### src/rtl/seq_feeder_pkg.sv
// Shared types and constants for the seq_feeder stimulus source.
package seq_feeder_pkg;

  typedef enum logic [1:0] {
    IDLE = 2'd0,
    RUN  = 2'd1,
    DONE = 2'd2
  } feeder_state_t;

  localparam int FEEDER_LEN_MAX      = 32;
  localparam int DEBOUNCE_50MHZ_10MS = 500000;

endpackage

### src/rtl/key_debounce.sv
// Push-button conditioner: 2-flop synchronizer, hold-time debounce, one-cycle press pulse.
module key_debounce
  import seq_feeder_pkg::*;
#(
  parameter int DEBOUNCE_CYCLES = DEBOUNCE_50MHZ_10MS
) (
  input  logic Clock,
  input  logic Reset,
  input  logic key_n,
  output logic level,
  output logic press
);

  localparam int CW = (DEBOUNCE_CYCLES > 1) ? $clog2(DEBOUNCE_CYCLES) : 1;
  localparam logic [CW-1:0] CNT_LAST = CW'(DEBOUNCE_CYCLES - 1);

  logic          sync_p0;
  logic          sync_p1;
  logic          db;
  logic          db_d;
  logic [CW-1:0] cnt;

  always_ff @(posedge Clock) begin
    if (Reset) begin
      sync_p0 <= 1'b1;
      sync_p1 <= 1'b1;
      db      <= 1'b1;
      db_d    <= 1'b1;
      cnt     <= '0;
      press   <= 1'b0;
    end else begin
      sync_p0 <= key_n;
      sync_p1 <= sync_p0;
      // A level is accepted only after it has differed from db for the full hold time
      if (sync_p1 == db) begin
        cnt <= '0;
      end else if (cnt == CNT_LAST) begin
        db  <= sync_p1;
        cnt <= '0;
      end else begin
        cnt <= cnt + CW'(1);
      end
      db_d  <= db;
      press <= db_d & ~db;
    end
  end

  assign level = db;

endmodule

### src/rtl/seq_feeder.sv
// Presents a captured LEN-bit pattern MSB first, one bit per debounced key press,
// with a one-cycle w_valid strobe used as the downstream detector's clock enable.
module seq_feeder
  import seq_feeder_pkg::*;
#(
  parameter int LEN             = 16,
  parameter int DEBOUNCE_CYCLES = DEBOUNCE_50MHZ_10MS
) (
  input  logic           Clock,
  input  logic           Reset,
  input  logic [LEN-1:0] pattern,
  input  logic           load,
  input  logic           wrap,
  input  logic           step_key_n,
  output logic           w,
  output logic           w_valid,
  output logic [4:0]     bit_idx,
  output logic           busy,
  output logic           done
);

  localparam logic [4:0] LAST_IDX = 5'(LEN - 1);

  feeder_state_t  state;
  feeder_state_t  state_nxt;
  logic [LEN-1:0] shreg;
  logic [LEN-1:0] pat_copy;
  logic           step_req;
  logic           key_level;
  logic           step;
  logic           last_bit;

  key_debounce #(
    .DEBOUNCE_CYCLES(DEBOUNCE_CYCLES)
  ) u_deb (
    .Clock(Clock),
    .Reset(Reset),
    .key_n(step_key_n),
    .level(key_level),
    .press(step_req)
  );

  always_ff @(posedge Clock) begin
    if (Reset) state <= IDLE;
    else       state <= state_nxt;
  end

  // load always wins over a coincident step, so a step only counts without load
  always_comb begin
    state_nxt = state;
    step      = 1'b0;
    last_bit  = (bit_idx == LAST_IDX);
    if (load) begin
      state_nxt = RUN;
    end else if (state == RUN && step_req) begin
      step = 1'b1;
      if (last_bit && !wrap) state_nxt = DONE;
    end
  end

  always_ff @(posedge Clock) begin
    if (Reset) begin
      shreg    <= '0;
      pat_copy <= '0;
      bit_idx  <= '0;
      w        <= 1'b0;
      w_valid  <= 1'b0;
    end else begin
      w_valid <= 1'b0;
      if (load) begin
        shreg    <= pattern;
        pat_copy <= pattern;
        bit_idx  <= '0;
      end else if (step) begin
        w       <= shreg[LEN-1];
        w_valid <= 1'b1;
        // Wrapping reloads from the copy taken at load, never the live pattern input
        if (last_bit && wrap) begin
          shreg   <= pat_copy;
          bit_idx <= '0;
        end else begin
          shreg   <= shreg << 1;
          bit_idx <= bit_idx + 5'd1;
        end
      end
    end
  end

  assign busy = (state == RUN);
  assign done = (state == DONE);

  logic unused_ok;
  assign unused_ok = key_level;

endmodule

### config.mk
export PLATFORM = ihp-sg13g2
export DESIGN_NAME = seq_feeder
export DESIGN_NICKNAME = d
export VERILOG_FILES = /design/src/rtl/seq_feeder_pkg.sv /design/src/rtl/key_debounce.sv /design/src/rtl/seq_feeder.sv
export SDC_FILE = /design/constraint.sdc
export NUM_CORES = 1
export LEC_CHECK = 0
export BUFFER_PORTS_ARGS = -buffer_cell sg13g2_buf_2
export CAP_MARGIN = 30
export CORE_AREA = 20 20 121 124
export CTS_CLUSTER_DIAMETER = 120
export CTS_CLUSTER_SIZE = 7
export DETAILED_ROUTE_END_ITERATION = 10
export DIE_AREA = 0 0 141 144
export GPL_TIMING_DRIVEN = 0
export PLACE_DENSITY = 0.76
export SLEW_MARGIN = 25
export SYNTH_ARGS = -nofsm -noshare
export SYNTH_HDL_FRONTEND = slang
export SYNTH_HIERARCHICAL = 1
export SYNTH_SLANG_ARGS = --single-unit
### constraint.sdc
create_clock -name Clock -period 1.4 [get_ports Clock]
set_input_delay 0.07 -clock Clock [delete_from_list [all_inputs] [get_ports Clock]]
set_output_delay 0.07 -clock Clock [all_outputs]
set_load 0.1 [all_outputs]
### ihp-sg13g2_excerpts/config.mk
# From ihp-sg13g2/config.mk (excerpt)
# A value set with ?= is a default, which the design's own settings replace.
export DONT_USE_CELLS += \
sg13g2_lgcp_1 \
sg13g2_sighold \
sg13g2_slgcp_1 \
sg13g2_dfrbp_2
export IO_PLACER_V ?= Metal2
export IO_PLACER_H ?= Metal3
export CORE_MARGIN ?= 17.5
export PLACE_DENSITY ?= 0.65
export MIN_ROUTING_LAYER    ?= Metal2
export MAX_ROUTING_LAYER    ?= Metal5
### ihp-sg13g2_excerpts/tech.lef
# From ihp-sg13g2/lef/sg13g2_tech.lef (excerpt)
LAYER Metal2
  TYPE ROUTING ;
  DIRECTION VERTICAL ;
  PITCH 0.48 ;
  WIDTH 0.20 ;
END Metal2
LAYER Metal3
  TYPE ROUTING ;
  DIRECTION HORIZONTAL ;
  PITCH 0.42 ;
  WIDTH 0.20 ;
END Metal3
LAYER Metal4
  TYPE ROUTING ;
  DIRECTION VERTICAL ;
  PITCH 0.48 ;
  WIDTH 0.20 ;
END Metal4
LAYER Metal5
  TYPE ROUTING ;
  DIRECTION HORIZONTAL ;
  PITCH 0.42 ;
  WIDTH 0.20 ;
END Metal5
# From ihp-sg13g2/lef/sg13g2_stdcell.lef (excerpt)
SITE CoreSite
  CLASS CORE ;
  SIZE 0.48 BY 3.78 ;
END CoreSite
### ihp-sg13g2_excerpts/setRC.tcl
# From ihp-sg13g2/setRC.tcl (excerpt)
# kohm/um and pF/um, for estimates until the routed wires are extracted.
set_layer_rc -layer Metal2 -resistance 2.53519E-03 -capacitance 1.69121E-04
set_layer_rc -layer Metal3 -resistance 1.54329E-03 -capacitance 1.82832E-04
set_layer_rc -layer Metal4 -resistance 6.31424E-04 -capacitance 1.66454E-04
set_layer_rc -layer Metal5 -resistance 6.84051E-04 -capacitance 8.57431E-05
set_wire_rc -signal -resistance 2.07259E-03 -capacitance 1.73072E-04
set_wire_rc -clock -resistance 2.48603E-03 -capacitance 1.44812E-04
### ihp-sg13g2_excerpts/cells.lib
/* An excerpt, not the whole library; the values are those that the flow read. Cells: for some kinds
   of gate, the type with the most total area after synthesis of the first run. It also covers part
   of the worst setup path after layout of the first run. Delay tables are given for some arcs of
   that path, cut to the rows and columns near its slews and loads. Further tables are examples,
   with their first few index points only. Everything else is left out. */
/* ihp-sg13g2/lib/sg13g2_stdcell_typ_1p20V_25C.lib */
library (sg13g2_stdcell_typ_1p20V_25C) {
  delay_model : table_lookup;
  capacitive_load_unit (1,pf);
  leakage_power_unit : "1pW";
  time_unit : "1ns";
  voltage_unit : "1V";
  nom_temperature : 25;
  nom_voltage : 1.2;
  operating_conditions (sg13g2_stdcell_typ_1p20V_25C) {
    process : 1;
    temperature : 25;
    voltage : 1.2;
  }
  power_lut_template (POWER_7x7ds1) {
    variable_1 : input_transition_time;
    variable_2 : total_output_net_capacitance;
  }
  lu_table_template (TIMING_DELAY_7x7ds1) {
    variable_1 : input_net_transition;
    variable_2 : total_output_net_capacitance;
  }
  power_lut_template (passive_POWER_7x1ds1) {
    variable_1 : input_transition_time;
  }
  cell (sg13g2_a221oi_1) {
    area : 14.5152;
    cell_leakage_power : 157.856;
    pin (Y) {
      direction : "output";
      function : "!((A1*A2)+(B1*B2)+C1)";
    }
    pin (A1) {
      direction : "input";
      capacitance : 0.00296655;
    }
    pin (A2) {
      direction : "input";
      capacitance : 0.00300247;
    }
    pin (B1) {
      direction : "input";
      capacitance : 0.00292453;
    }
    pin (B2) {
      direction : "input";
      capacitance : 0.00302059;
    }
    pin (C1) {
      direction : "input";
      capacitance : 0.0028559;
    }
  }
  cell (sg13g2_and4_1) {
    area : 14.5152;
    pin (X) {
      direction : "output";
      function : "(A*B*C*D)";
      timing () {
        related_pin : "A";
        timing_sense : positive_unate;
        timing_type : combinational;
        cell_rise (TIMING_DELAY_7x7ds1) {
          index_1 ("0.0186, 0.0966, 0.174, 0.3294");
          index_2 ("0.001, 0.0234, 0.039");
          values ( \
            "0.113783, 0.19665, 0.242218", \
            "0.14386, 0.227413, 0.2729", \
            "0.168425, 0.252895, 0.298685", \
            "0.205512, 0.291996, 0.338017" \
          );
        }
      }
    }
    pin (A) {
      direction : "input";
      capacitance : 0.00236977;
    }
    pin (B) {
      direction : "input";
      capacitance : 0.00249579;
    }
    pin (C) {
      direction : "input";
      capacitance : 0.00249119;
    }
    pin (D) {
      direction : "input";
      capacitance : 0.00249915;
    }
  }
  cell (sg13g2_buf_2) {
    area : 9.072;
    pin (X) {
      direction : "output";
      function : "A";
      timing () {
        related_pin : "A";
        timing_sense : positive_unate;
        timing_type : combinational;
        cell_rise (TIMING_DELAY_7x7ds1) {
          index_1 ("0.0186, 0.0966, 0.174");
          index_2 ("0.001, 0.0468");
          values ( \
            "0.0560683, 0.126202", \
            "0.0935084, 0.164723", \
            "0.117733, 0.190429" \
          );
        }
      }
    }
    pin (A) {
      direction : "input";
      capacitance : 0.00261926;
    }
  }
  cell (sg13g2_buf_8) {
    area : 23.5872;
    pin (X) {
      direction : "output";
      function : "A";
      timing () {
        related_pin : "A";
        timing_sense : positive_unate;
        timing_type : combinational;
        cell_rise (TIMING_DELAY_7x7ds1) {
          index_1 ("0.0186, 0.0966, 0.174");
          index_2 ("0.001, 0.1872");
          values ( \
            "0.0558704, 0.128711", \
            "0.0936785, 0.167695", \
            "0.118276, 0.194256" \
          );
        }
      }
    }
    pin (A) {
      direction : "input";
      capacitance : 0.00856578;
    }
  }
  cell (sg13g2_dfrbpq_1) {
    area : 48.9888;
    cell_leakage_power : 510.516;
    pin (Q) {
      direction : "output";
      function : "IQ";
      timing () {
        related_pin : "CLK";
        timing_sense : non_unate;
        timing_type : rising_edge;
        cell_fall (TIMING_DELAY_7x7ds1) {
          index_1 ("0.0186, 0.0966, 0.174");
          index_2 ("0.0234, 0.039");
          values ( \
            "0.209118, 0.243731", \
            "0.246853, 0.281603", \
            "0.272107, 0.306819" \
          );
        }
      }
    }
    pin (CLK) {
      direction : "input";
      capacitance : 0.00276968;
      internal_power () {
        rise_power (passive_POWER_7x1ds1) {
          index_1 ("0.0186, 0.0966");
          values ( \
            "0.0110468, 0.0106605" \
          );
        }
      }
    }
    pin (D) {
      direction : "input";
      capacitance : 0.00141962;
    }
    pin (RESET_B) {
      direction : "input";
      capacitance : 0.00508666;
    }
    ff (IQ,IQN) {
      clear : "RESET_B'";
      clocked_on : "CLK";
      next_state : "D";
    }
  }
  cell (sg13g2_mux2_1) {
    area : 18.144;
    cell_leakage_power : 246.339;
    pin (X) {
      direction : "output";
      function : "(!S*A0)+(S*A1)";
    }
    pin (A0) {
      direction : "input";
      capacitance : 0.00278055;
    }
    pin (A1) {
      direction : "input";
      capacitance : 0.00288461;
    }
    pin (S) {
      direction : "input";
      capacitance : 0.00505031;
    }
  }
  cell (sg13g2_nand2_1) {
    area : 7.2576;
    cell_leakage_power : 81.2456;
    pin (Y) {
      direction : "output";
      function : "!(A*B)";
      internal_power () {
        related_pin : "B";
        rise_power (POWER_7x7ds1) {
          index_1 ("0.0186, 0.0966");
          index_2 ("0.001, 0.0234");
          values ( \
            "0.00191815, 0.00206323", \
            "0.00176814, 0.00192937" \
          );
        }
      }
    }
    pin (A) {
      direction : "input";
      capacitance : 0.00288593;
    }
    pin (B) {
      direction : "input";
      capacitance : 0.00297812;
    }
  }
  cell (sg13g2_nor2_1) {
    area : 7.2576;
    cell_leakage_power : 82.9235;
    pin (Y) {
      direction : "output";
      function : "!(A+B)";
      timing () {
        related_pin : "A";
        timing_sense : negative_unate;
        timing_type : combinational;
        cell_fall (TIMING_DELAY_7x7ds1) {
          index_1 ("0.0186, 0.0966");
          index_2 ("0.001, 0.0234");
          values ( \
            "0.025147, 0.0766595", \
            "0.0514367, 0.123247" \
          );
        }
      }
    }
    pin (A) {
      direction : "input";
      capacitance : 0.00304068;
    }
    pin (B) {
      direction : "input";
      capacitance : 0.00291906;
    }
  }
  cell (sg13g2_or4_1) {
    area : 14.5152;
    pin (X) {
      direction : "output";
      function : "(A+B+C+D)";
      timing () {
        related_pin : "A";
        timing_sense : positive_unate;
        timing_type : combinational;
        cell_fall (TIMING_DELAY_7x7ds1) {
          index_1 ("0.0186, 0.0966, 0.174");
          index_2 ("0.001, 0.0234");
          values ( \
            "0.186325, 0.273292", \
            "0.21251, 0.299456", \
            "0.231399, 0.318971" \
          );
        }
      }
    }
    pin (A) {
      direction : "input";
      capacitance : 0.00258785;
    }
    pin (B) {
      direction : "input";
      capacitance : 0.00249715;
    }
    pin (C) {
      direction : "input";
      capacitance : 0.00246439;
    }
    pin (D) {
      direction : "input";
      capacitance : 0.00238229;
    }
  }
}
# After elaboration in Yosys (flattened, before gate mapping)
# Cells that the tools add are included.
# W data, S select, Z words.
[word_totals] reg_bits=65 latchBits=0 ram_bits=0 romBits=0 in_bits=21 out_inout_bits=9 word_cells=47 memories=0
[op_classes] addsub=2 mul=0 div_mod_pow=0 order_cmp=0 n_eq_ne=5 n_shift=0 mux=10 n_bitwise=4 n_reduce_logical=13
[op_table] operator="$mux W16" count=3
[op_table] operator="$add A19 B1 Y19 const B" count=1
[op_table] operator="$eq A19 B19 Y1 const B" count=1
[op_table] operator="$reduce_and A2 Y1" count=4
[op_table] operator="$mux W1" count=6
[op_table] operator="$reduce_bool A2 Y1" count=3
[op_table] operator="$add A5 B1 Y5 const B" count=1
[op_table] operator="$eq A5 B4 Y1 const B" count=1
[op_table] operator="$mux W5" count=1
[op_table] operator="$logic_and A1 B1 Y1" count=3
[op_table] operator="$not A1 Y1" count=3
[op_table] operator="$reduce_or A3 Y1" count=1
[op_table] operator="$eq A2 B1 Y1 const B" count=1
[op_table] operator="$eq A2 B2 Y1 const B" count=1
[op_table] operator="$reduce_or A2 Y1" count=1
[op_table] operator="$and A1 B1 Y1" count=1
[op_table] operator="$eq A1 B1 Y1" count=1
[op_table] operator="$logic_not A1 Y1" count=1

# Longest topological paths before layout
# Gate-level depths: netlist of the first run.
[logic_depth] depth_word=6 mapped_depth=7 depth_no_buf=5

# Cells and area by module
# Netlist of the first run, hierarchy kept.
[modules_own_cells] mod="seq_feeder" n_inst=1 cells_per_inst=226 area_per_inst_um2=3786.7 seq_area_each_um2=2008.5
[modules_own_cells] mod="key_debounce" n_inst=1 cells_per_inst=104 area_per_inst_um2=2023.1 seq_area_each_um2=1175.7

# Worst setup path after synthesis of the first run
# No wires, ideal clock.
[synth_timing] path_type="flip-flop to flip-flop" startpoint="register bit_idx[2]" endpoint="register shreg[14]" arrival_ns=1.366 required_time_ns=1.262 path_slack_ns=-0.104 stages_incl_launch_ff=5 n_path_buf=0 synth_period_minus_slack_ns=1.504 cell_sequence="dfrbpq_1 > nand2_1 > nor4_2 > mux2_1 > a221oi_1"
[synth_via] elab_chain_len=5
[synth_lines] element="start: declaration" line_no="seq_feeder.sv:17" rtl="output logic [4:0] bit_idx,"
[synth_lines] element="start signal: assignment" line_no="seq_feeder.sv:83" rtl="bit_idx <= bit_idx + 5'd1;"
[synth_lines] element="$eq A5 B4 Y1" line_no="seq_feeder.sv:52" rtl="last_bit = (bit_idx == LAST_IDX);"
[synth_lines] element="$logic_and A1 B1 Y1" line_no="seq_feeder.sv:78" rtl="if (last_bit && wrap) begin"
[synth_lines] element="$mux W16" line_no="seq_feeder.sv:78"
[synth_lines] element="$mux W16" line_no="seq_feeder.sv:74" rtl="end else if (step) begin"
[synth_lines] element="$mux W16" line_no="seq_feeder.sv:70" rtl="if (load) begin"
[synth_lines] element="end signal: assignment" line_no="seq_feeder.sv:71" rtl="shreg <= pattern;"
[synth_lines] element="end signal: assignment" line_no="seq_feeder.sv:79" rtl="shreg <= pat_copy;"
[synth_lines] element="end signal: assignment" line_no="seq_feeder.sv:82" rtl="shreg <= shreg << 1;"
[synth_lines] element="end: declaration" line_no="seq_feeder.sv:26" rtl="logic [LEN-1:0] shreg;"
# No other way between the ends. The select of a mux whose other input is x is not followed.
# A chain may end at the register's enable or synchronous reset.

# Worst setup path after layout of the first run
[layout_timing] startpoint="register u_deb.cnt[5]" endpoint="register u_deb.cnt[2]"
[layout_via] elab_chain_len=2
[layout_lines] element="start: declaration" line_no="key_debounce.sv:21" rtl="logic [CW-1:0] cnt;"
[layout_lines] element="start signal: assignment" line_no="key_debounce.sv:41" rtl="cnt <= cnt + CW'(1);"
[layout_lines] element="$eq A19 B19 Y1" line_no="key_debounce.sv:37" rtl="end else if (cnt == CNT_LAST) begin"
[layout_lines] element="$reduce_or A3 Y1 (no line)"
# No other way between the ends.

# Use of the excerpt's cells after synthesis of the first run
[synth_cells_by_type] cell_type="dfrbpq_1" count=65 area_um2=3184.3
[synth_cells_by_type] cell_type="nand2_1" count=52 area_um2=377.4
[synth_cells_by_type] cell_type="mux2_1" count=18 area_um2=326.6
[synth_cells_by_type] cell_type="a221oi_1" count=15 area_um2=217.7
[synth_cells_by_type] cell_type="nor2_1" count=28 area_um2=203.2
[synth_cells_by_type] cell_type="buf_2" count=7 area_um2=63.5
[synth_cells_by_type] cell_type="buf_8" count=2 area_um2=47.2
[synth_cells_by_type] cell_type="or4_1" count=3 area_um2=43.5
[synth_cells_by_type] cell_type="and4_1" count=1 area_um2=14.5
[synth_cells_by_type] cell_type="other types (19)" count=139 area_um2=1331.8
[synth_cells_by_type] cell_type="total" count=330 area_um2=5809.7

# Worst setup path after layout of the first run, arc by arc
# Loads are pin plus wire capacitance. Wire resistance can move a delay away from a plain table lookup.
[layout_path_start] path_type="flip-flop to flip-flop" launch_clock_arrival_ns=0.3240
[layout_path_arcs] cell_type="dfrbpq_1" pins="CLK to Q" edges="rise to fall" wire_delay_in_ns=0.0000 input_transition_ns=0.0317 output_load_pF=0.0243 cell_delay_ns=0.2172
[layout_path_arcs] cell_type="or4_1" pins="A to X" edges="fall to fall" wire_delay_in_ns=0.0002 input_transition_ns=0.0802 output_load_pF=0.0090 cell_delay_ns=0.2380
[layout_path_arcs] cell_type="nor4_2" pins="D to Y" edges="fall to rise" wire_delay_in_ns=0.0001 input_transition_ns=0.0594 output_load_pF=0.0115 cell_delay_ns=0.1389
[layout_path_arcs] cell_type="and4_1" pins="A to X" edges="rise to rise" wire_delay_in_ns=0.0002 input_transition_ns=0.1596 output_load_pF=0.0098 cell_delay_ns=0.1970
[layout_path_arcs] cell_type="or2_1" pins="B to X" edges="rise to rise" wire_delay_in_ns=0.0001 input_transition_ns=0.0648 output_load_pF=0.0091 cell_delay_ns=0.0962
[layout_path_arcs] cell_type="buf_8" pins="A to X" edges="rise to rise" wire_delay_in_ns=0.0000 input_transition_ns=0.0467 output_load_pF=0.0451 cell_delay_ns=0.0867
[layout_path_arcs] cell_type="buf_8" pins="A to X" edges="rise to rise" wire_delay_in_ns=0.0004 input_transition_ns=0.0355 output_load_pF=0.0142 cell_delay_ns=0.0692
[layout_path_arcs] cell_type="buf_2" pins="A to X" edges="rise to rise" wire_delay_in_ns=0.0001 input_transition_ns=0.0213 output_load_pF=0.0390 cell_delay_ns=0.1155
[layout_path_arcs] cell_type="nor2_1" pins="A to Y" edges="rise to fall" wire_delay_in_ns=0.0003 input_transition_ns=0.0881 output_load_pF=0.0057 cell_delay_ns=0.0632
[layout_path_end] arrival_ns=1.5473 required_time_ns=1.6086 path_slack_ns=0.0613

==> results.sh, run 1 <==
export IMPL_slew_headroom_pct=86.9
export IMPL_crit_slowest_cell="or4_1"
export IMPL_synth_compound_area_share_pct=8.74
export IMPL_h_tree_depth=4
export IMPL_clock_skew_ps=4.40
export IMPL_cpMostUsedCell="buf_8"
export IMPL_ioPinCount=30
export IMPL_grt_pass1_wl_um=16300
export IMPL_cp_startpoint="u_deb/cnt[5]"
export IMPL_metal4_length_um=195
export IMPL_synth_comb_area_leader="simple AND/OR/NAND/NOR gates"
export IMPL_peakVddDrop_mv=6.22
export IMPL_power_density_nw_per_um2=565
export IMPL_crit_path_max_fanout=8
export IMPL_yosys_area_share_simple_pct=19.2
export IMPL_numCtsBuffers=17
export IMPL_row_count=26
export IMPL_placed_cells=437
export IMPL_routed_wirelength_um=10200
export IMPL_die_x_um=141
export IMPL_portBuffers=29
export IMPL_start_util_pct=58.6
export IMPL_postLayoutCellArea_sq_um=7500
export IMPL_grt_usage_pct=7.10
export IMPL_r2r_end="u_deb/cnt[2]"
export IMPL_yosysWarnings=4
export IMPL_cpPeakStageDelay_ps=240
export IMPL_setup_viol=0
export IMPL_cp_endpoint="u_deb/cnt[2]"
export IMPL_path_clk_slew_ps=30
export IMPL_drive_gt1_share_pct=14.6
export IMPL_startpoint_type="register"
export IMPL_ys_seq_area_share_pct=54.8
export IMPL_wl_metal2_um=5450
export IMPL_wl_per_cell_um=20.8
export IMPL_vias=2612
export IMPL_dpl_cell_area_sq_um=6650
export IMPL_critPathBufInv=3
export IMPL_drt_iter0_markers=121
export IMPL_avgSynthCellArea_sq_um=17.6
export IMPL_drv_fanout=1
export IMPL_status="complete, but fails checks"
export IMPL_antenna_left=0
export IMPL_tritoncts="built"
export IMPL_hpwl_um=7390
export IMPL_fin_nets=500
export IMPL_crit_required_ps=1610
export IMPL_reg2reg_setup_slack_ps=60
export IMPL_power_leakage_nw=195
export IMPL_reg2regPathDepth=8
export IMPL_critPathTopFamily="simple AND/OR/NAND/NOR gates"
export IMPL_grt_max_degree=17
export IMPL_grt_overflow_total=0
export IMPL_cp_cell_sequence="or4_1 > nor4_2 > and4_1 > or2_1 > buf_8 > buf_8 > buf_2 > nor2_1"
export IMPL_layout_commonest_cell="tiehi"
export IMPL_drc=0
export IMPL_instances_no_fill=492
export IMPL_metal3_length_um=4590
export IMPL_worstPathArrival_ps=1550
export IMPL_place_congestion=0.500
export IMPL_first_global_vias=2747
export IMPL_syn_area_sq_um=5810
export IMPL_antenna_found_initial=0
export IMPL_slew_viol_final=0
export IMPL_hold_violations=0
export IMPL_min_period_ps=1340
export IMPL_yosys_mux_area_fraction_pct=5.62
export IMPL_path_depth=8
export IMPL_cap_violations=0
export IMPL_synth_cell_types=28
export IMPL_antennaDiodeCount=0
export IMPL_clockBufferDepth=2
export IMPL_crit_path_end_kind="register"
export IMPL_hp_class="input pin to register"
export IMPL_final_cell_mix="65 x tiehi, 61 x dfrbpq_1, 52 x nand2_1"
export IMPL_path_class="register to register"
export IMPL_n_tap_cell=0
export IMPL_drt_first_pass_iters=4
export IMPL_clk_latency_ps=330
export IMPL_tightest_slew_ps=330
export IMPL_cts_sinks=65
export IMPL_synthXorXnorAreaFrac_pct=5.75
export IMPL_core_sq_um=9910
export IMPL_r2r_start="u_deb/cnt[5]"
export IMPL_cts_root_buf="buf_4"
export IMPL_synth_seq_cells=65
export IMPL_syn_inst=330
export IMPL_die_h_um=144
export IMPL_max_freq_mhz=747
export IMPL_drt_vias_per_instance=5.31
export IMPL_routed_top_layer="Metal4"
export IMPL_failed_checks="fanout limit"
export IMPL_syn2layout_area_growth_pct=29.1
export IMPL_die_area_sq_um=20300
export IMPL_fin_crit_sh_pct=95.6
worst min path at each step:
stage               start  cells after the start             to
2_1_floorplan  step_key_n                      1  u_deb/sync_p0
3_3_place_gp   step_key_n                      2  u_deb/sync_p0
3_5_place_dp   step_key_n                      2  u_deb/sync_p0
4_1_cts              load                      4    pat_copy[0]
5_1_grt              load                      4    pat_copy[0]
6_report             load                      4    pat_copy[0]
cell type report:
class | instances | area [sq um]
Buffer | 20 | 191
Clock buffer | 17 | 392
Clock inverter | 15 | 81.6
Fill cell | 437 | 2410
Inverter | 25 | 136
Multi-Input combinational cell | 218 | 2300
Sequential cell | 65 | 3190
Tie cell | 65 | 472
Timing Repair Buffer | 67 | 742
synthesized netlist by cell type:
library cell	instances	area, sq um
nand2_1	52	377
dfrbpq_1	65	3180
nor3_1	3	27.2
or4_1	3	43.5
nor4_1	6	65.3
a221oi_1	15	218
tiehi	2	14.5
nor2b_1	4	36.3
xor2_1	10	145
nand4_1	3	32.7
nand2_2	1	10.9
buf_2	7	63.5
inv_1	25	136
nand2b_1	2	18.1
nand3b_1	3	38.1
mux2_1	18	327
o21ai_1	16	145
and4_1	1	14.5
or2_1	7	63.5
a21oi_1	16	145
and2_1	3	27.2
nor2_2	3	32.7
xnor2_1	13	189
nor2_1	28	203
buf_8	2	47.2
nand3_1	9	81.6
buf_1	11	79.8
nor4_2	2	43.5
power breakdown:
group | total (mW) | switching (mW) | internal [mW]
sequential | 2.58 | 0.0161 | 2.57
combinational | 0.223 | 0.123 | 0.0999
clock | 1.43 | 0.543 | 0.891
total | 4.24 | 0.682 | 3.56
metal layers:
| layer | up-vias | global-route usage [%] |
|---|---|---|
| Metal2 | 1171 | 17.2 |
| Metal5 | - | 0 |
| Metal3 | 42 | 11.7 |
| Metal1 | 1399 | - |
| Metal4 | 0 | 0 |
cell families (layout without fill, tap and decap cells):
logic type | Yosys count | count (layout)
other cells | 2 | 65
mux | 18 | 18
flops | 65 | 65
compound gates | 47 | 47
xor+xnor | 23 | 23
simple gates | 130 | 130
buf+inv | 45 | 144
tightest hold or removal path: cells and delay by family:
| kind | cells | cell delay (ps) |
|---|---|---|
| AND/OR/NAND/NOR | 2 | 110 |
| buffers and inverters | 1 | 80 |
| AO/OA/AOI/OAI | 1 | 60 |
through the flow:
stage	setup WS (ps)	power [mW]	hold slack (ps)	util (%)	TNS, ps
after floorplan	73.7	2.72	175	-	0
after global placement	-0.663	2.77	235	66.0	-0.663
after detailed placement	-107	2.79	237	67.1	-815
after CTS	6.66	4.26	9.14	75.3	0
after global routing	-27.0	4.37	25.5	75.7	-131
final	61.3	4.24	28.5	75.7	0
registers in the layout, summed over array words and instances (netlist names):
| name | count |
|---|---|
| u_deb/cnt | 19 |
| pat_copy | 16 |
| shreg | 16 |
| bit_idx | 5 |
| state | 2 |
| u_deb/db_d | 1 |
| u_deb/level | 1 |
| u_deb/press | 1 |
| u_deb/sync_p0 | 1 |
| u_deb/sync_p1 | 1 |
| w | 1 |
| w_valid | 1 |
what timing repair did:
action | CTS | global route
hold buffers | 19 | 0
setup buffers | 3 | 1
endpoints found under the hold margin | 36 | 0
pin swaps | 1 | 3
gates resized for setup | 2 | 4
cloned | 0 | 0
setup endpoints to repair | 16 | 18
Note: power is estimated with default switching activity, not from simulation.
==> run 2, diff against run 1 <==
--- a/config.mk
+++ b/config.mk
@@ -13,6 +13,7 @@
 export DETAILED_ROUTE_END_ITERATION = 10
 export DIE_AREA = 0 0 141 144
 export GPL_TIMING_DRIVEN = 0
+export MAX_ROUTING_LAYER = Metal4
 export PLACE_DENSITY = 0.76
 export SLEW_MARGIN = 25
 export SYNTH_ARGS = -nofsm -noshare
==> run 2 against run 1 <==
  * The flow still finishes with violations (fanout limit)
  * Sequential cell count unchanged
  * Via count down 1.6%
  * Utilization unchanged
  * Fmax down 0.32%
  * Clock power about the same
  * Die area unchanged
  * Power about the same
  * Register-to-register slack about the same
  * Sequential share of layout area unchanged
  * Highest routed layer unchanged
==> results.sh, run 2 (synthesis results as in run 1) <==
export IMPL_numCtsBuffers=17
export IMPL_cap_violations=0
export IMPL_drt_iter0_markers=157
export IMPL_first_global_vias=2770
export IMPL_top_regs="u_deb/cnt (19), pat_copy (16), shreg (16)"
export IMPL_drt_vias_per_instance=5.23
export IMPL_instances_no_fill=492
export IMPL_grt_max_degree=17
export IMPL_hold_violations=0
export IMPL_crit_path_max_fanout=8
export IMPL_crit_slowest_cell="or4_1"
export IMPL_cts_sinks=65
export IMPL_grt_pass1_wl_um=16400
export IMPL_path_class="register to register"
export IMPL_metal3_length_um=4580
export IMPL_r2r_end="u_deb/cnt[2]"
export IMPL_cp_endpoint="u_deb/cnt[2]"
export IMPL_crit_path_end_kind="register"
export IMPL_layout_commonest_cell="tiehi"
export IMPL_drt_first_pass_iters=4
export IMPL_postLayoutCellArea_sq_um=7500
export IMPL_cp_cell_sequence="or4_1 > nor4_2 > and4_1 > or2_1 > buf_8 > buf_8 > buf_2 > nor2_1"
export IMPL_reg2reg_setup_slack_ps=60
export IMPL_slew_headroom_pct=86.8
export IMPL_final_cell_mix="65 x tiehi, 61 x dfrbpq_1, 52 x nand2_1"
export IMPL_fin_total_pwr_mw=4.24
export IMPL_setup_viol=0
export IMPL_regMostFlops="u_deb/cnt"
export IMPL_die_x_um=141
export IMPL_clock_skew_ps=3.77
export IMPL_tns_ps=0
export IMPL_power_density_nw_per_um2=566
export IMPL_placed_cells=437
export IMPL_wl_metal2_um=5360
export IMPL_crit_required_ps=1610
export IMPL_drv_fanout=1
export IMPL_grt_usage_pct=9.88
export IMPL_hp_class="input pin to register"
export IMPL_die_h_um=144
export IMPL_status="complete, but fails checks"
export IMPL_vias=2571
export IMPL_drc=0
export IMPL_place_congestion=0.617
export IMPL_hold_ws_ps=24.9
export IMPL_path_clk_slew_ps=30
export IMPL_r2r_start="u_deb/cnt[5]"
export IMPL_cpMostUsedCell="buf_8"
export IMPL_die_area_sq_um=20300
export IMPL_reg2regPathDepth=8
export IMPL_portBuffers=29
export IMPL_tritoncts="built"
export IMPL_peakVddDrop_mv=6.22
export IMPL_h_tree_depth=4
export IMPL_antenna_left=0
export IMPL_startpoint_type="register"
export IMPL_power_leakage_nw=195
export IMPL_routed_wirelength_um=10200
export IMPL_n_tap_cell=0
export IMPL_grt_overflow_total=0
export IMPL_ioPinCount=30
export IMPL_largest_reg_flops=19
export IMPL_syn2layout_area_growth_pct=29.1
export IMPL_min_period_ps=1340
export IMPL_clockBufferDepth=2
export IMPL_hpwl_um=7390
export IMPL_failed_checks="fanout limit"
export IMPL_fin_crit_sh_pct=95.9
export IMPL_max_freq_mhz=745
export IMPL_cpPeakStageDelay_ps=240
export IMPL_tightest_slew_ps=330
export IMPL_start_util_pct=58.6
export IMPL_antenna_found_initial=0
export IMPL_worstPathArrival_ps=1550
export IMPL_dpl_cell_area_sq_um=6650
export IMPL_core_sq_um=9910
export IMPL_fin_nets=500
export IMPL_antennaDiodeCount=0
export IMPL_cts_root_buf="buf_4"
export IMPL_cp_startpoint="u_deb/cnt[5]"
export IMPL_drive_gt1_share_pct=14.6
export IMPL_wl_per_cell_um=20.8
export IMPL_row_count=26
export IMPL_metal4_length_um=295
export IMPL_clk_latency_ps=330
export IMPL_slew_viol_final=0
==> run 2: cell counts in the layout (fill, tap and decap cells not counted) <==
Identical to the previous run, type by type.
==> run 2: critical path: cells and delay by family (launching register included) <==
kind | cells | cell delay (ps)
buf+inv | 3 | 280
flops | 1 | 220
simple gates | 5 | 740
==> run 2: worst min path at each step <==
stage / startpoint / to / slack (ps) / cells after the start
floorplan: step_key_n / u_deb/sync_p0 / 180 / 1
global placement: step_key_n / u_deb/sync_p0 / 240 / 2
detailed placement: step_key_n / u_deb/sync_p0 / 240 / 2
CTS: load / pat_copy[0] / 9 / 4
global route: wrap / bit_idx[4] / 20 / 4
finish: load / pat_copy[0] / 20 / 4
==> run 2: metal layers <==
| layer | vias to the layer above | part of all wire, % | track usage, % |
|---|---|---|---|
| Metal2 | 1125 | 52 | 17.5 |
| Metal4 | 0 | 2.9 | 0 |
| Metal5 | - | 0 | - |
| Metal3 | 51 | 45 | 11.7 |
| Metal1 | 1395 | - | - |
==> run 2: final cells by class <==
| cell class | count | area [sq um] |
|---|---|---|
| Multi-Input combinational cell | 218 | 2300 |
| Sequential cell | 65 | 3190 |
| Fill cell | 437 | 2410 |
| Clock inverter | 15 | 81.6 |
| Clock buffer | 17 | 392 |
| Tie cell | 65 | 472 |
| Timing Repair Buffer | 67 | 742 |
| Inverter | 25 | 136 |
| Buffer | 20 | 191 |
==> run 2: repair_timing <==
| item | CTS | global route |
|---|---|---|
| pin swaps | 1 | 3 |
| endpoints found under the setup margin | 16 | 18 |
| hold buffers | 19 | 0 |
| endpoints found under the hold margin | 36 | 0 |
| gates resized for setup | 2 | 4 |
| setup buffers | 3 | 1 |
==> run 2: power by group <==
group / total, mW / switching, mW / internal [mW]
clock: 1.44 / 0.546 / 0.892
combinational: 0.222 / 0.122 / 0.0999
sequential: 2.58 / 0.0160 / 2.57
==> run 2: through the flow <==
step,worst slack [ps],util (%)
after floorplan,73.7,-
after global placement,-0.663,66.0
after detailed placement,-107,67.1
after CTS,6.66,75.3
after global routing,-30.8,75.7
final,57.0,75.7
==> run 3, diff against run 2 <==
--- a/config.mk
+++ b/config.mk
@@ -5,6 +5,7 @@
 export SDC_FILE = /design/constraint.sdc
 export NUM_CORES = 1
 export LEC_CHECK = 0
+export ABC_AREA = 1
 export BUFFER_PORTS_ARGS = -buffer_cell sg13g2_buf_2
 export CAP_MARGIN = 30
 export CORE_AREA = 20 20 121 124
@@ -14,7 +15,7 @@
 export DIE_AREA = 0 0 141 144
 export GPL_TIMING_DRIVEN = 0
 export MAX_ROUTING_LAYER = Metal4
-export PLACE_DENSITY = 0.76
+export PLACE_DENSITY = 0.77
 export SLEW_MARGIN = 25
 export SYNTH_ARGS = -nofsm -noshare
 export SYNTH_HDL_FRONTEND = slang
==> run 3 against run 2 <==
  * The flow finishes with violations (fanout limit, setup timing)
  * Utilization grew 3.4 points
  * Clock-buffer cell count unchanged
  * Non-clock buffer count up 21
  * Critical path depth is 4 higher
  * First-iteration DRC count is 80% higher
  * Combinational power increased by 11%
  * Sequential share of layout area shrank 1.9 points
  * Design area rose by 4.4%
==> results.sh, run 3 <==
export IMPL_antenna_found_initial=0
export IMPL_die_area_sq_um=20300
export IMPL_numCtsBuffers=17
export IMPL_crit_slowest_cell="dfrbpq_1"
export IMPL_min_period_ps=1560
export IMPL_ioPinCount=30
export IMPL_vias=3060
export IMPL_largest_reg_flops=19
export IMPL_yosysWarnings=4
export IMPL_n_tap_cell=0
export IMPL_power_internal_mw=3.56
export IMPL_cap_violations=0
export IMPL_die_x_um=141
export IMPL_reg2regPathDepth=12
export IMPL_h_tree_depth=4
export IMPL_comb_power_share_pct=5.8
export IMPL_yosys_area_share_simple_pct=24.3
export IMPL_drv_fanout=1
export IMPL_path_clk_slew_ps=30
export IMPL_drt_vias_per_instance=5.42
export IMPL_synth_seq_cells=65
export IMPL_grt_pass1_wl_um=18000
export IMPL_drt_iter0_markers=282
export IMPL_status="complete, but fails checks"
export IMPL_cp_cell_sequence="nand3_1 > nor3_2 > nand4_1 > nor3_2 > nand4_1 > buf_4 > buf_8 > nor2_2 > nand2_2 > nor2b_2 > buf_1 > nor3_2"
export IMPL_synth_top_area_share_pct=54.0
export IMPL_power_leakage_nw=185
export IMPL_power_density_nw_per_um2=547
export IMPL_drc=0
export IMPL_crit_path_max_fanout=3
export IMPL_regMostFlops="u_deb/cnt"
export IMPL_synthXorXnorAreaFrac_pct=0.246
export IMPL_setup_viol=8
export IMPL_grt_usage_pct=10.9
export IMPL_ys_top_cells_by_area="dfrbpq_1 54%, nand3_1 7.9%, a21oi_1 5.5%, o21ai_1 5.4%, inv_1 5.3%"
export IMPL_synth_compound_area_share_pct=10.9
export IMPL_antennaDiodeCount=0
export IMPL_holdPathEnd="shreg[2]"
export IMPL_clock_power_share_pct=33.9
export IMPL_layout_commonest_cell="inv_1"
export IMPL_slew_viol_final=0
export IMPL_synth_cell_types=25
export IMPL_fin_nets=573
export IMPL_critPathTopFamily="simple AND/OR/NAND/NOR gates"
export IMPL_row_count=26
export IMPL_syn2layout_area_growth_pct=32.9
export IMPL_tritoncts="built"
export IMPL_grt_overflow_total=0
export IMPL_grt_max_degree=17
export IMPL_grt_util_metal2_pct=21.2
export IMPL_startpoint_type="register"
export IMPL_syn_area_sq_um=5890
export IMPL_hold_start="wrap"
export IMPL_start_util_pct=59.5
export IMPL_yosysMostFrequentCell="dfrbpq_1"
export IMPL_avgSynthCellArea_sq_um=15.5
export IMPL_clockBufferDepth=2
export IMPL_utilization_pct=79.1
export IMPL_drive_gt1_share_pct=17.5
export IMPL_cpMostUsedCell="nor3_2"
export IMPL_fin_crit_sh_pct=112
export IMPL_routed_wirelength_um=11500
export IMPL_die_h_um=144
export IMPL_clock_skew_ps=3.34
export IMPL_cts_root_buf="buf_4"
export IMPL_cts_sinks=65
export IMPL_placed_cells=487
export IMPL_hold_violations=0
export IMPL_peakVddDrop_mv=5.46
export IMPL_r2r_end="u_deb/cnt[15]"
export IMPL_ys_seq_area_share_pct=54.0
export IMPL_p_seq_share_pct=60.3
export IMPL_core_sq_um=9910
export IMPL_syn_inst=379
export IMPL_hpwl_um=7980
export IMPL_crit_path_end_kind="register"
export IMPL_critPathBufInv=3
export IMPL_setup_ws_ps=-165
export IMPL_cpPeakStageDelay_ps=190
export IMPL_top_regs="u_deb/cnt (19), pat_copy (16), shreg (16)"
export IMPL_grt_use_metal3_pct=11.0
export IMPL_wl_per_cell_um=20.3
export IMPL_yosys_mux_area_fraction_pct=0
export IMPL_synthTopCellsByCount="65 x dfrbpq_1, 57 x inv_1, 51 x nand3_1"
export IMPL_portBuffers=27
export IMPL_failed_checks="fanout limit, setup timing"
export IMPL_slew_headroom_pct=91.0
export IMPL_hp_class="input pin to register"
export IMPL_rsz0062_at_grt="yes"
export IMPL_place_congestion=0.596
export IMPL_tightest_slew_ps=226
export IMPL_path_class="register to register"
export IMPL_drt_first_pass_iters=5
export IMPL_path_depth=12
export IMPL_final_cell_mix="71 x inv_1, 65 x tiehi, 63 x dfrbpq_1"
export IMPL_power_switching_mw=0.717
export IMPL_r2r_start="u_deb/cnt[2]"
export IMPL_synth_comb_area_leader="simple AND/OR/NAND/NOR gates"
export IMPL_crit_required_ps=1620
export IMPL_metal4_usage_pct=0.380
export IMPL_top_usage_layer="Metal2"
export IMPL_instances_no_fill=565
export IMPL_swShare_pct=16.7
export IMPL_max_freq_mhz=639
export IMPL_clk_latency_ps=330
export IMPL_antenna_left=0
export IMPL_hold_path_cell_count=4
export IMPL_worstPathArrival_ps=1780
export IMPL_reg2reg_setup_slack_ps=-160
export IMPL_yosys_area_top_type="dfrbpq_1"
export IMPL_synthFlopType="dfrbpq_1"
export IMPL_first_global_vias=2989
[run 3: cell families after synthesis]
logic type | count (synthesis)
compound gates | 71
xor+xnor | 1
buf+inv | 77
flops | 65
other cells | 2
simple gates | 163
[run 3: repair_timing]
item / 4_1_cts / 5_1_grt
endpoints found under the setup margin: 17 / 16
pin swaps: 12 / 11
hold buffers: 18 / 0
setup buffers: 27 / 10
gates resized for setup: 13 / 15
hold endpoints to repair: 34 / 0
gates cloned: 0 / 0
[run 3: layer usage]
| metal | routed length, um | vias up |
|---|---|---|
| Metal5 | 0 | - |
| Metal4 | 818 | 0 |
| Metal3 | 4530 | 144 |
| Metal2 | 6100 | 1329 |
| Metal1 | - | 1587 |
[run 3: worst min-delay path, cell delays in order]
cell     delay (ps)
buf_4            70
nand3_1          70
nand3_1          50
a21oi_1          50
[run 3: final cells by class]
cell class | instances | area, sq um
Sequential cell | 65 | 3190
Multi-Input combinational cell | 235 | 2160
Fill cell | 400 | 2070
Timing Repair Buffer | 91 | 931
Tie cell | 65 | 472
Clock buffer | 17 | 392
Inverter | 60 | 337
Buffer | 17 | 267
Clock inverter | 15 | 81.6
[run 3: worst max path at each step]
stage,slack [ps],endpoint,startpoint
final,-160,u_deb/cnt[15],u_deb/cnt[2]
after detailed placement,-310,u_deb/cnt[18],u_deb/cnt[0]
after CTS,-150,u_deb/cnt[16],u_deb/cnt[1]
after global routing,-310,u_deb/cnt[15],u_deb/cnt[2]
after floorplan,-50,u_deb/cnt[18],u_deb/cnt[1]
after global placement,-240,u_deb/cnt[18],u_deb/cnt[0]
[run 3: stage by stage]
step | area [sq um] | setup TNS (ps) | power, mW | hold WS (ps) | worst slack (ps)
after detailed placement | 6730 | -2190 | 2.81 | 239 | -308
after floorplan | 6350 | -72.0 | 2.74 | 123 | -50.1
after global placement | 6600 | -877 | 2.80 | 237 | -244
after global routing | 7830 | -2370 | 4.40 | 11.7 | -306
final | 7830 | -932 | 4.28 | 15.0 | -165
after CTS | 7720 | -915 | 4.28 | 11.7 | -145
[run 3: power by group through the flow]
stage | Sequential (mW) | Combinational [mW] | Clock (mW)
after floorplan | 2.60 | 0.139 | 0
after global placement | 2.60 | 0.192 | 0
after detailed placement | 2.61 | 0.206 | 0
after CTS | 2.58 | 0.240 | 1.46
after global routing | 2.58 | 0.272 | 1.55
final | 2.58 | 0.247 | 1.45
